[src/rtl/esfa_pkg.sv]
// Shared definitions for the ESFA command sequencer: opcodes, FSM states, data width.
package esfa_pkg;

   localparam int ESFA_DW  = 8;
   localparam int SETTLE_W = 4;

   localparam logic [1:0] ESFA_OP_WRITE_VALUE = 2'd0;
   localparam logic [1:0] ESFA_OP_WRITE_META  = 2'd1;
   localparam logic [1:0] ESFA_OP_LOOKUP      = 2'd2;
   localparam logic [1:0] ESFA_OP_RSVD        = 2'd3;

   typedef enum logic [2:0] {
      S_INIT   = 3'd0,
      S_IDLE   = 3'd1,
      S_WRITE  = 3'd2,
      S_SETTLE = 3'd3,
      S_RESP   = 3'd4
   } esfa_state_t;

endpackage

[src/rtl/esfa_cmd_sequencer_if.sv]
// Request/response handshake plus array-side bus of the ESFA command sequencer.
interface esfa_cmd_sequencer_if;
   import esfa_pkg::*;

   logic               req_valid;
   logic               req_ready;
   logic [1:0]         req_op;
   logic [ESFA_DW-1:0] req_index;
   logic [ESFA_DW-1:0] req_value;
   logic [ESFA_DW-1:0] req_metadata;
   logic [ESFA_DW-1:0] req_selector;

   logic               resp_valid;
   logic               resp_ready;
   logic               resp_hit;
   logic [ESFA_DW-1:0] resp_value;
   logic               resp_err;

   logic               esfa_will_write;
   logic [ESFA_DW-1:0] esfa_new_index;
   logic [ESFA_DW-1:0] esfa_new_value;
   logic [ESFA_DW-1:0] esfa_metadata;
   logic [ESFA_DW-1:0] esfa_selector;
   logic               esfa_is_metadata;
   logic               esfa_result_bool;
   logic [ESFA_DW-1:0] esfa_result_value;

   // slave: the sequencer; master: the requester that also models the array
   modport slave (
      input  req_valid, req_op, req_index, req_value, req_metadata, req_selector,
      input  resp_ready, esfa_result_bool, esfa_result_value,
      output req_ready, resp_valid, resp_hit, resp_value, resp_err,
      output esfa_will_write, esfa_new_index, esfa_new_value, esfa_metadata,
      output esfa_selector, esfa_is_metadata
   );

   modport master (
      output req_valid, req_op, req_index, req_value, req_metadata, req_selector,
      output resp_ready, esfa_result_bool, esfa_result_value,
      input  req_ready, resp_valid, resp_hit, resp_value, resp_err,
      input  esfa_will_write, esfa_new_index, esfa_new_value, esfa_metadata,
      input  esfa_selector, esfa_is_metadata
   );

endinterface

[src/rtl/esfa_cmd_sequencer_sat_counter.sv]
// Enabled up-counter that sticks at all-ones instead of wrapping.
module esfa_sat_counter #(
   parameter int W = 16
) (
   input  logic         clk,
   input  logic         reset,
   input  logic         i_en,
   output logic [W-1:0] o_count
);

   logic [W-1:0] r_count;

   always_ff @(posedge clk or posedge reset) begin
      if (reset) begin
         r_count <= '0;
      end else if (i_en && (r_count != '1)) begin
         r_count <= r_count + W'(1);
      end
   end

   assign o_count = r_count;

endmodule

[src/rtl/esfa_cmd_sequencer.sv]
// One-op-at-a-time front-end for the ESFA array; all outputs registered.
// Optional statistics counters are built when ESFA_SEQ_STATS_EN is defined.
module esfa_cmd_sequencer
   import esfa_pkg::*;
#(
   parameter int SETTLE_CYCLES = 1
`ifdef ESFA_SEQ_STATS_EN
   , parameter int STAT_W = 16
`endif
) (
   input  logic                 clk,
   input  logic                 reset,
   esfa_cmd_sequencer_if.slave  bus
`ifdef ESFA_SEQ_STATS_EN
   , output logic [STAT_W-1:0]  o_stat_writes,
   output logic [STAT_W-1:0]    o_stat_lookups,
   output logic [STAT_W-1:0]    o_stat_hits
`endif
);

   localparam logic [SETTLE_W-1:0] SETTLE_LOAD = SETTLE_W'(SETTLE_CYCLES - 1);

   esfa_state_t         r_state, w_state_next;
   logic [SETTLE_W-1:0] r_cnt, w_cnt_next;
   logic                r_req_ready, w_req_ready_next;
   logic                r_resp_valid, w_resp_valid_next;
   logic                r_resp_hit, w_resp_hit_next;
   logic [ESFA_DW-1:0]  r_resp_value, w_resp_value_next;
   logic                r_resp_err, w_resp_err_next;
   logic                r_will_write, w_will_write_next;
   logic [ESFA_DW-1:0]  r_new_index, w_new_index_next;
   logic [ESFA_DW-1:0]  r_new_value, w_new_value_next;
   logic [ESFA_DW-1:0]  r_metadata, w_metadata_next;
   logic [ESFA_DW-1:0]  r_selector, w_selector_next;
   logic                r_is_metadata, w_is_metadata_next;
   logic                w_sample;

   assign w_sample = (r_state == S_SETTLE) && (r_cnt == '0);

   always_ff @(posedge clk or posedge reset) begin
      if (reset) begin
         r_state       <= S_INIT;
         r_cnt         <= '0;
         r_req_ready   <= 1'b0;
         r_resp_valid  <= 1'b0;
         r_resp_hit    <= 1'b0;
         r_resp_value  <= '0;
         r_resp_err    <= 1'b0;
         r_will_write  <= 1'b0;
         r_new_index   <= '0;
         r_new_value   <= '0;
         r_metadata    <= '0;
         r_selector    <= '0;
         r_is_metadata <= 1'b0;
      end else begin
         r_state       <= w_state_next;
         r_cnt         <= w_cnt_next;
         r_req_ready   <= w_req_ready_next;
         r_resp_valid  <= w_resp_valid_next;
         r_resp_hit    <= w_resp_hit_next;
         r_resp_value  <= w_resp_value_next;
         r_resp_err    <= w_resp_err_next;
         r_will_write  <= w_will_write_next;
         r_new_index   <= w_new_index_next;
         r_new_value   <= w_new_value_next;
         r_metadata    <= w_metadata_next;
         r_selector    <= w_selector_next;
         r_is_metadata <= w_is_metadata_next;
      end
   end

   // Next values are computed for the registers so every output comes straight off a flop.
   always_comb begin
      w_state_next       = r_state;
      w_cnt_next         = r_cnt;
      w_req_ready_next   = r_req_ready;
      w_resp_valid_next  = r_resp_valid;
      w_resp_hit_next    = r_resp_hit;
      w_resp_value_next  = r_resp_value;
      w_resp_err_next    = r_resp_err;
      w_will_write_next  = 1'b0;
      w_new_index_next   = r_new_index;
      w_new_value_next   = r_new_value;
      w_metadata_next    = r_metadata;
      w_selector_next    = r_selector;
      w_is_metadata_next = r_is_metadata;

      case (r_state)
         S_INIT: begin
            // the array signals the end of its power-up by presenting an all-zero result
            if (!bus.esfa_result_bool && (bus.esfa_result_value == '0)) begin
               w_state_next     = S_IDLE;
               w_req_ready_next = 1'b1;
            end
         end
         S_IDLE: begin
            if (bus.req_valid && r_req_ready) begin
               w_req_ready_next   = 1'b0;
               w_new_index_next   = bus.req_index;
               w_new_value_next   = bus.req_value;
               w_metadata_next    = bus.req_metadata;
               w_selector_next    = bus.req_selector;
               w_is_metadata_next = (bus.req_op == ESFA_OP_WRITE_META);
               case (bus.req_op)
                  ESFA_OP_WRITE_VALUE, ESFA_OP_WRITE_META: begin
                     w_state_next      = S_WRITE;
                     w_will_write_next = 1'b1;
                  end
                  ESFA_OP_LOOKUP: begin
                     w_state_next = S_SETTLE;
                     w_cnt_next   = SETTLE_LOAD;
                  end
                  ESFA_OP_RSVD: begin
                     w_state_next      = S_RESP;
                     w_resp_valid_next = 1'b1;
                     w_resp_err_next   = 1'b1;
                     w_resp_hit_next   = 1'b0;
                     w_resp_value_next = '0;
                  end
               endcase
            end
         end
         S_WRITE: begin
            w_state_next     = S_IDLE;
            w_req_ready_next = 1'b1;
         end
         S_SETTLE: begin
            if (w_sample) begin
               w_state_next      = S_RESP;
               w_resp_valid_next = 1'b1;
               w_resp_hit_next   = bus.esfa_result_bool;
               w_resp_value_next = bus.esfa_result_value;
               w_resp_err_next   = 1'b0;
            end else begin
               w_cnt_next = r_cnt - SETTLE_W'(1);
            end
         end
         S_RESP: begin
            if (bus.resp_ready) begin
               w_state_next      = S_IDLE;
               w_resp_valid_next = 1'b0;
               w_req_ready_next  = 1'b1;
            end
         end
         default: begin
            w_state_next = S_INIT;
         end
      endcase
   end

   assign bus.req_ready        = r_req_ready;
   assign bus.resp_valid       = r_resp_valid;
   assign bus.resp_hit         = r_resp_hit;
   assign bus.resp_value       = r_resp_value;
   assign bus.resp_err         = r_resp_err;
   assign bus.esfa_will_write  = r_will_write;
   assign bus.esfa_new_index   = r_new_index;
   assign bus.esfa_new_value   = r_new_value;
   assign bus.esfa_metadata    = r_metadata;
   assign bus.esfa_selector    = r_selector;
   assign bus.esfa_is_metadata = r_is_metadata;

`ifdef ESFA_SEQ_STATS_EN
   logic [2:0]        w_stat_en;
   logic [STAT_W-1:0] w_stat_cnt [3];

   assign w_stat_en[0] = (r_state == S_WRITE);
   assign w_stat_en[1] = w_sample;
   assign w_stat_en[2] = w_sample && bus.esfa_result_bool;

   for (genvar gi = 0; gi < 3; gi++) begin : g_stat
      esfa_sat_counter #(.W(STAT_W)) u_cnt (
         .clk     (clk),
         .reset   (reset),
         .i_en    (w_stat_en[gi]),
         .o_count (w_stat_cnt[gi])
      );
   end

   assign o_stat_writes  = w_stat_cnt[0];
   assign o_stat_lookups = w_stat_cnt[1];
   assign o_stat_hits    = w_stat_cnt[2];
`endif

endmodule

[src/flat_wrapper.sv]
// flat-port wrapper written by rule: the top's interface ports become plain ports
module esfa_cmd_sequencer_flat import esfa_pkg::*;
#(
   parameter int SETTLE_CYCLES = 1

)
  (clk, reset, bus_req_valid, bus_req_op, bus_req_index, bus_req_value, bus_req_metadata, bus_req_selector, bus_resp_ready, bus_esfa_result_bool, bus_esfa_result_value, bus_req_ready, bus_resp_valid, bus_resp_hit, bus_resp_value, bus_resp_err, bus_esfa_will_write, bus_esfa_new_index, bus_esfa_new_value, bus_esfa_metadata, bus_esfa_selector, bus_esfa_is_metadata);
  esfa_cmd_sequencer_if bus_i ();
  input  logic clk;
  input  logic reset;
  input wire logic [$bits(bus_i.req_valid)-1:0] bus_req_valid;
  input wire logic [$bits(bus_i.req_op)-1:0] bus_req_op;
  input wire logic [$bits(bus_i.req_index)-1:0] bus_req_index;
  input wire logic [$bits(bus_i.req_value)-1:0] bus_req_value;
  input wire logic [$bits(bus_i.req_metadata)-1:0] bus_req_metadata;
  input wire logic [$bits(bus_i.req_selector)-1:0] bus_req_selector;
  input wire logic [$bits(bus_i.resp_ready)-1:0] bus_resp_ready;
  input wire logic [$bits(bus_i.esfa_result_bool)-1:0] bus_esfa_result_bool;
  input wire logic [$bits(bus_i.esfa_result_value)-1:0] bus_esfa_result_value;
  output wire logic [$bits(bus_i.req_ready)-1:0] bus_req_ready;
  output wire logic [$bits(bus_i.resp_valid)-1:0] bus_resp_valid;
  output wire logic [$bits(bus_i.resp_hit)-1:0] bus_resp_hit;
  output wire logic [$bits(bus_i.resp_value)-1:0] bus_resp_value;
  output wire logic [$bits(bus_i.resp_err)-1:0] bus_resp_err;
  output wire logic [$bits(bus_i.esfa_will_write)-1:0] bus_esfa_will_write;
  output wire logic [$bits(bus_i.esfa_new_index)-1:0] bus_esfa_new_index;
  output wire logic [$bits(bus_i.esfa_new_value)-1:0] bus_esfa_new_value;
  output wire logic [$bits(bus_i.esfa_metadata)-1:0] bus_esfa_metadata;
  output wire logic [$bits(bus_i.esfa_selector)-1:0] bus_esfa_selector;
  output wire logic [$bits(bus_i.esfa_is_metadata)-1:0] bus_esfa_is_metadata;
  assign bus_i.req_valid = bus_req_valid;
  assign bus_i.req_op = bus_req_op;
  assign bus_i.req_index = bus_req_index;
  assign bus_i.req_value = bus_req_value;
  assign bus_i.req_metadata = bus_req_metadata;
  assign bus_i.req_selector = bus_req_selector;
  assign bus_i.resp_ready = bus_resp_ready;
  assign bus_i.esfa_result_bool = bus_esfa_result_bool;
  assign bus_i.esfa_result_value = bus_esfa_result_value;
  assign bus_req_ready = bus_i.req_ready;
  assign bus_resp_valid = bus_i.resp_valid;
  assign bus_resp_hit = bus_i.resp_hit;
  assign bus_resp_value = bus_i.resp_value;
  assign bus_resp_err = bus_i.resp_err;
  assign bus_esfa_will_write = bus_i.esfa_will_write;
  assign bus_esfa_new_index = bus_i.esfa_new_index;
  assign bus_esfa_new_value = bus_i.esfa_new_value;
  assign bus_esfa_metadata = bus_i.esfa_metadata;
  assign bus_esfa_selector = bus_i.esfa_selector;
  assign bus_esfa_is_metadata = bus_i.esfa_is_metadata;
  esfa_cmd_sequencer #(.SETTLE_CYCLES(SETTLE_CYCLES)) u_core (.clk(clk), .reset(reset), .bus(bus_i));
endmodule
[config.mk]
export PLATFORM = ihp-sg13g2
export DESIGN_NAME = esfa_cmd_sequencer_flat
export DESIGN_NICKNAME = d
export VERILOG_FILES = /design/src/rtl/esfa_pkg.sv /design/src/rtl/esfa_cmd_sequencer_if.sv /design/src/rtl/esfa_cmd_sequencer_sat_counter.sv /design/src/rtl/esfa_cmd_sequencer.sv /design/src/flat_wrapper.sv
export SDC_FILE = /design/constraint.sdc
export NUM_CORES = 1
export LEC_CHECK = 0
export BUFFER_PORTS_ARGS = -buffer_cell sg13g2_buf_2
export CORE_MARGIN = 20
export CORE_UTILIZATION = 55
export CTS_BUF_LIST = sg13g2_buf_8
export CTS_CLUSTER_SIZE = 6
export DETAILED_ROUTE_END_ITERATION = 7
export GPL_TIMING_DRIVEN = 0
export PLACE_DENSITY_LB_ADDON = 0.3
export SLEW_MARGIN = 0
export SYNTH_ARGS = -nofsm -noshare
export SYNTH_HDL_FRONTEND = slang
export SYNTH_SLANG_ARGS = --single-unit
[constraint.sdc]
create_clock -name clk -period 3.14 [get_ports clk]
set_clock_uncertainty 0.15 [all_clocks]
set_input_delay 0.314 -clock clk [delete_from_list [all_inputs] [get_ports clk]]
set_output_delay 0.314 -clock clk [all_outputs]
set_load 0.02 [all_outputs]
==> metrics.cfg, run 1 <==
[status]
outcome = complete, no violations

[clock_network]
cts_root_buf = buf_8
htreeDepth = 3
numCtsBuffers = 9
cts_setup_buffers = 0
cts_tree = done
postCtsResizedCells = 0
cts.sinks = 53
ctsHoldBuffers = 0
clock_latency_ns = 0.17
clk_pin_slew_ns = 0.03
clockBufferDepth = 2

[critical_path]
startpoint_type = flip-flop
rrSetupSlack_ns = 1.40
cp.required_ns = 3.04
path_max_fanout = 8
crit_type = flip-flop to flip-flop
cp.arrival_ns = 1.64
worstSetupEndpointType = flip-flop
r2r_cells = 8

[sta]
hold_violations = 0
fin_crit_ns = 1.74
worstMarginPinSlew_ns = 0.286
rsz0062_at_grt = no
max_slew_margin_pct = 88.6
drv_fanout = 0
period_share_pct = 55.3
drv_slew = 0
setup_viol = 0
fin_setup_tns_ns = 0
maxClockFrequency_mhz = 576

[die]
pin_count = 93
start_util_pct = 57.6
chipHeight_um = 127
rows = 22
die_area_sq_um = 16100
fp.dieW_um = 127
core_area_sq_um = 7190
taps = 0

[synthesis]
synth_seq_area_share_pct = 62.8
synth_top_area_share_pct = 62.8
synth_warnings = 1
yosys.area.top_type = dfrbpq_1
yosys-top-cells-area = dfrbpq_1, mux2_1, buf_8
syn_area_sq_um = 4140
avgSynthCellArea_sq_um = 24.0
netlist-cell-type-count = 31
syn-num-nets = 219
synth_seq_cells = 53
syn-instance-count = 172

[power_and_ir_drop]
power_density_nw_per_um2 = 434
p_leak_uw = 0.159
p_total_uw = 2300
vdd_drop_max_v = 0.00280

[global_routing]
grt_max_degree = 9
track_usage_pct = 7.04
antenna_found_initial = 0
overflow = 0
grt_pass1_wl_um = 12200
grt_pass1_vias = 1789

[place]
placed_area_sq_um = 5080
port-buffer-count = 92
gp_congestion = 0.529
dpl.hpwl_um = 6690

[route]
metal3_length_um = 3620
num_vias = 1628
drt_wl_total_um = 8130
avgViaCountPerCell = 5.59
drt_pre_antenna_iters = 4
routed.top_layer = Metal4
wl_metal2_um = 4480
drtIter0Drc = 32
post_drt_wl_per_cell_um = 27.9
drc = 0
postRouteAntennaNets = 0
dr_wl_metal4_um = 29

[hold_path]
min_path_type = flip-flop to flip-flop
min_path_cells = 2

[finish]
final_area_sq_um = 5310
drive_gt1_share_pct = 40.5
final_nets = 337
areaGrowthSynthToFinish_pct = 28.3
antennaDiodeCount = 0

[job]
cap_viol_max_count = 0

-- layout by cell type, fill, tap and decap left out, drive strengths merged, types with 2 or more instances in the layout --
| cell type | count |
|---|---|
| a21oi | 7 |
| mux2 | 34 |
| dfrbpq | 53 |
| o21ai | 4 |
| nand2 | 2 |
| buf | 123 |
| inv | 12 |
| nor2 | 8 |
| or4 | 2 |
| nand2b | 4 |
| nor3 | 6 |
| and2 | 11 |
| nor2b | 4 |
| nor4 | 2 |
| a21o | 9 |
| nand3b | 2 |
-- metrics by stage --
stage	setup slack [ns]	util, %	hold WS [ns]	instances
2_1_floorplan	1.54	-	0.124	172
4_1_cts	1.38	73.9	0.139	291
3_3_place_gp	1.17	69.2	0.125	264
6_report	1.40	73.9	0.135	291
3_5_place_dp	1.34	70.7	0.129	279
5_1_grt	1.30	73.9	0.138	291
-- cell usage after synthesis, drive strengths merged --
library cell	n
and2	11
mux2	34
or3	1
o21ai	4
nor4	2
nor3	6
xnor2	1
nand2b	4
a22oi	1
nand3b	2
a221oi	1
buf	7
dfrbpq	53
and3	1
or4	2
nor2b	4
nor2	8
a21oi	7
or2	1
nand3	1
nand4	1
a21o	9
inv	9
nand2	2
-- area by class of cell --
cell class,count,area (sq um)
sequential,53,2600
fill,305,1880
multi-input combinational,103,1330
timing repair buffer,107,943
clock buffer,9,212
buffer,7,156
inverter,9,49.0
clock inverter,3,16.3
-- worst paths after layout --
check,startpoint,to
hold reg to reg,u_core.bus.resp_valid,u_core.bus.resp_valid
hold / removal,u_core.bus.resp_valid,u_core.bus.resp_valid
min in group asynchronous,reset,u_core.r_cnt[3]
setup reg to reg,u_core.r_state[1],u_core.bus.esfa_new_index[4]
setup / recovery,u_core.r_state[1],u_core.bus.esfa_new_index[4]
max in group asynchronous,reset,u_core.bus.esfa_selector[0]
-- routing by layer --
metal	global-route usage, %	vias to the layer above
Metal1	-	880
Metal2	17.9	740
Metal3	11.1	8
Metal4	0	0
Metal5	0	-
-- power by group --
part	switching, uW	total [uW]	internal (uW)
Combinational	307	625	318
Clock	154	368	214
Sequential	78.8	1310	1230
-- critical path, stage by stage, from the launching register on --
cell and delay (ns):
dfrbpq_1 0.18, buf_8 0.08, buf_1 0.14, nor3_2 0.14, buf_8 0.11, buf_1 0.24, buf_8 0.15, buf_1 0.21
mux2_1 0.22
-- registers in the layout, indices dropped and copies added (netlist names) --
register	cells
u_core.bus.esfa_metadata	8
u_core.bus.esfa_new_index	8
u_core.bus.esfa_new_value	8
u_core.bus.esfa_selector	8
u_core.bus.resp_value	8
u_core.r_cnt	4
u_core.r_state	3
u_core.bus.esfa_is_metadata	1
u_core.bus.esfa_will_write	1
u_core.bus.req_ready	1
u_core.bus.resp_err	1
u_core.bus.resp_hit	1
u_core.bus.resp_valid	1
-- cells by family (layout without fill, tap and decap cells) --
group	Yosys count	in the layout	share of synthesized area [%]
AOI/OAI and AO/OA	22	22	5.92
xor gates and xnor gates	1	1	0.351
buffers and inverters	16	135	4.96
DFF	53	53	62.8
muxes	34	34	15.1
and+or+nand+nor	46	46	10.8
Power figures use the tool's default switching activity.
==> run 2, diff against run 1 <==
Settings changed: CORE_UTILIZATION 55 to 46.
Clock period 3.14 ns to 1.5 ns, I/O delays scaled along.
==> run 2 against run 1 <==
  * Flip-flop and latch count unchanged
  * Combinational power up 110%
  * Setup slack worse by 1.3 ns
  * Routed wire length up 2.4%
  * Clock-buffer cell count unchanged
  * Via count up 0.18%
  * Die area up 13%
  * Design area up 0.89%
  * Clock power up 110%
  * Largest cell class unchanged
  * Largest power group unchanged
==> metrics.cfg, run 2 (same netlist as run 1, synthesis figures left out) <==
[global_routing]
antenna_found_initial = 0
grt_max_degree = 9
grt_pass1_wl_um = 12300
track_usage_pct = 6.32
overflow = 0
grt_pass1_vias = 1819

[place]
place_inst = 280
gp_congestion = 0.486
dpl_worst_slack_ns = -0.262
dpl.hpwl_um = 6780
port-buffer-count = 92

[die]
fp.dieW_um = 135
chipHeight_um = 135
core_area_sq_um = 8580
start_util_pct = 48.2
taps = 0
rows = 24
die_area_sq_um = 18200
pin_count = 93

[finish]
multi_input_area_sq_um = 1330
antennaDiodeCount = 0
final_util_pct = 62.4
final_cell_count_no_fill = 294
areaGrowthSynthToFinish_pct = 29.5
final_nets = 340
fillerInstances = 426
drive_gt1_share_pct = 42.2
seq_area_sq_um = 2600
final_cell_mix = buf_2, dfrbpq_1, mux2_1
final_common_cell = buf_2

[sta]
rsz0062_at_grt = no
postLayoutSetupSlackWorst_ns = 0.0559
drv_fanout = 0
maxClockFrequency_mhz = 692
period_share_pct = 96.3
hold_violations = 0
worstMarginPinSlew_ns = 0.288
fin_crit_ns = 1.44
setup_viol = 0
whs_ns = 0.0145
drv_slew = 0
max_slew_margin_pct = 88.5

[hold_path]
min_path_cells = 2
holdPathEnd = u_core.bus.esfa_metadata[1]
min_path_type = input pin to flip-flop
hp-start = bus_req_metadata[1]

[critical_path]
crit_buf_inv = 6
slowest_stage = mux2_1
startpoint_type = flip-flop
rrSetupSlack_ns = 0.06
r2r_start = u_core.r_state[1]
timing.rr.end = u_core.bus.esfa_metadata[5]
path_max_fanout = 8
path_cells = buf_8, buf_2, nor3_2, buf_8, buf_4, buf_8, buf_2, mux2_1
crit_type = flip-flop to flip-flop
critPathMaxStageDelay_ns = 0.19
cp_common_cell = buf_8
worstSetupEndpointType = flip-flop
cp_top_family = buffers and inverters
cp.arrival_ns = 1.35
r2r_cells = 8
cp.required_ns = 1.40

[route]
num_vias = 1631
post_drt_wl_per_cell_um = 28.3
avgViaCountPerCell = 5.55
dr_wl_metal4_um = 0
drc = 0
postRouteAntennaNets = 0
wl_metal2_um = 4440
drt_wl_total_um = 8330
metal3_length_um = 3880
drtIter0Drc = 55
drt_pre_antenna_iters = 4

[power_and_ir_drop]
vdd_drop_max_v = 0.00677
p_total_uw = 4840
p_leak_uw = 0.242
power_density_nw_per_um2 = 904

[clock_network]
numCtsBuffers = 9
clockBufferDepth = 2
htreeDepth = 3
clk_pin_slew_ns = 0.03
cts_tree = done
cts_root_buf = buf_8
clock_latency_ns = 0.17
cts.sinks = 53

[job]
cap_viol_max_count = 0

[status]
outcome = complete, no violations

## run 2: worst max-delay path by stage
| stage | startpoint | to | slack (ns) | depth (start not counted) |
|---|---|---|---|---|
| 2_1_floorplan | reset | u_core.bus.esfa_is_metadata | 0.06 | 1 |
| 3_3_place_gp | reset | u_core.bus.esfa_new_index[1] | -0.33 | 2 |
| 3_5_place_dp | u_core.r_state[1] | u_core.bus.esfa_new_value[1] | -0.26 | 8 |
| 4_1_cts | u_core.r_state[1] | u_core.bus.resp_value[1] | 0.008 | 9 |
| 5_1_grt | u_core.r_state[1] | u_core.bus.esfa_new_value[3] | 0.004 | 8 |
| 6_report | u_core.r_state[1] | u_core.bus.esfa_metadata[5] | 0.06 | 8 |
## run 2: per-stage QoR
stage	setup TNS, ns	cell area (sq um)
2_1_floorplan	0	4140
3_3_place_gp	-16.90	4970
3_5_place_dp	-7.47	5090
4_1_cts	0	5350
5_1_grt	0	5350
6_report	0	5350
## run 2: cell type report
class | instances | area share, %
sequential | 53 | 48.5
multi-input combinational | 103 | 24.9
timing repair buffer | 110 | 18.5
clock buffer | 9 | 3.96
buffer | 7 | 2.91
inverter | 9 | 0.915
clock inverter | 3 | 0.305
## run 2: routing by layer
layer   vias to the layer above  GRT usage, %  share of wire (%)
Metal5                        -             0                  0
Metal2                      752          15.7                 53
Metal1                      879             -                  -
Metal4                        0             0                  0
Metal3                        0          10.2                 47
## run 2: repair_timing
action | CTS | global route
hold buffers | 1 | 0
resized for setup | 6 | 1
setup buffers | 1 | 0
hold endpoints to repair | 1 | 0
endpoints found under the setup margin | 37 | 7
## run 2: power by group
part	internal, uW	switching, uW
registers	2570	157
logic	679	656
clock network	447	331
==> run 3, diff against run 2 <==
Settings changed: CORE_MARGIN 20 to default.
==> run 3 against run 2 <==
  * Combinational power is essentially flat
  * Setup slack gained 0.024 ns
  * Via count grew 1.8%
  * Critical path depth is the same
  * Design area grew 0.24%
  * First-iteration DRC count grew 62%
  * Die area shrank 7.3%
  * Register-to-register slack gained 0.02 ns
  * Fmax grew 1.7%
  * Final cell count grew 0.34%
  * Largest power group unchanged
==> metrics.cfg, run 3 (same netlist as run 1, synthesis figures left out) <==
[die]
core_area_sq_um = 8530
taps = 0
rows = 24
die_area_sq_um = 16900
fp.dieW_um = 130
chipHeight_um = 130
start_util_pct = 48.4
pin_count = 93

[critical_path]
crit_type = flip-flop to flip-flop
critPathMaxStageDelay_ns = 0.19
cp_common_cell = buf_8
path_cells = buf_8, buf_2, nor3_2, buf_8, buf_4, buf_8, buf_2, mux2_1
cp_top_family = buffers and inverters
worstSetupEndpointType = flip-flop
slowest_stage = mux2_1
startpoint_type = flip-flop
r2r_start = u_core.r_state[1]
r2r_cells = 8
crit_buf_inv = 6
timing.rr.end = u_core.bus.esfa_new_value[0]
rrSetupSlack_ns = 0.08
cp.arrival_ns = 1.32
path_max_fanout = 8
cp.required_ns = 1.40

[place]
gp_congestion = 0.566
placed_area_sq_um = 5080
port-buffer-count = 92
dpl_worst_slack_ns = -0.258
dpl.hpwl_um = 6610

[power_and_ir_drop]
vdd_drop_max_v = 0.00552
power_density_nw_per_um2 = 904
p_leak_uw = 0.239

[clock_network]
clock_latency_ns = 0.17
numCtsBuffers = 9
clk_pin_slew_ns = 0.03
cts_tree = done
clockBufferDepth = 2
cts.sinks = 53
cts_root_buf = buf_8
htreeDepth = 3

[finish]
fillerInstances = 425
final_area_sq_um = 5370
final_nets = 341
final_common_cell = buf_2
areaGrowthSynthToFinish_pct = 29.8
antennaDiodeCount = 0
drive_gt1_share_pct = 42.0
final_cell_mix = buf_2, dfrbpq_1, mux2_1

[route]
drt_wl_total_um = 8190
drc = 0
num_vias = 1660
post_drt_wl_per_cell_um = 27.8
drtIter0Drc = 89
avgViaCountPerCell = 5.63
postRouteAntennaNets = 0
drt_pre_antenna_iters = 4

[global_routing]
gr-usage-metal3_pct = 10.8
grt_pass1_wl_um = 12500
overflow = 0
use_metal4_pct = 0
top_usage_layer = Metal2
gr-usage-metal2_pct = 16.7
track_usage_pct = 6.70
grt_pass1_vias = 1841
antenna_found_initial = 0
grt_max_degree = 9

[sta]
maxClockFrequency_mhz = 704
setup_viol = 0
drv_fanout = 0
max_slew_margin_pct = 89.4
hold_violations = 0
fin_crit_ns = 1.42
rsz0062_at_grt = no
postLayoutSetupSlackWorst_ns = 0.0800
period_share_pct = 94.7
worstMarginPinSlew_ns = 0.267
drv_slew = 0
whs_ns = 0.0159

[hold_path]
holdPathEnd = u_core.bus.esfa_metadata[0]
hp-start = bus_req_metadata[0]
min_path_type = input pin to flip-flop
min_path_cells = 2

[job]
cap_viol_max_count = 0

[status]
outcome = complete, no violations

run 3: power breakdown:
| group | total [uW] | internal [uW] | switching [uW] |
|---|---|---|---|
| combinational | 1340 | 686 | 655 |
| clock | 776 | 447 | 328 |
| sequential | 2730 | 2570 | 161 |
run 3: timing repair:
action,in CTS,in global routing
endpoints found under the hold margin,1,0
pin swaps,0,1
gates cloned,0,0
endpoints found under the setup margin,34,32
gates resized for setup,6,2
hold buffers,1,0
setup buffers,0,3
run 3: layout make-up:
type                       count  area (sq um)  area share (%)
clock inverter                 3          16.3           0.304
multi-input combinational    103          1330            24.8
buffer                         7           156            2.91
inverter                       9          49.0           0.913
sequential                    53          2600            48.4
timing repair buffer         111          1000            18.7
clock buffer                   9           212            3.96
run 3: layer usage:
layer	vias up	wire length, um
Metal1	884	-
Metal3	12	3730
Metal5	-	0
Metal2	764	4420
Metal4	0	38
run 3: how the worst max path moves through the flow:
stage	start	to	slack, ns	depth (start not counted)
after floorplan	reset	u_core.bus.esfa_is_metadata	0.06	1
after global placement	reset	u_core.bus.esfa_metadata[4]	-0.33	2
after detailed placement	u_core.r_state[1]	u_core.bus.esfa_selector[4]	-0.26	8
after CTS	u_core.r_state[1]	u_core.bus.esfa_selector[4]	0.007	8
after global routing	u_core.r_state[1]	u_core.bus.esfa_new_value[0]	0.005	8
final	u_core.r_state[1]	u_core.bus.esfa_new_value[0]	0.08	8
run 3: per-stage QoR:
stage | total power (uW) | utilization [%] | instances | setup TNS (ns)
2_1_floorplan | 3560 | - | 172 | 0
3_3_place_gp | 4030 | 58.2 | 264 | -17.22
3_5_place_dp | 4080 | 59.5 | 279 | -7.32
4_1_cts | 4870 | 62.5 | 292 | 0
5_1_grt | 5050 | 62.9 | 295 | 0
6_report | 4850 | 62.9 | 295 | 0
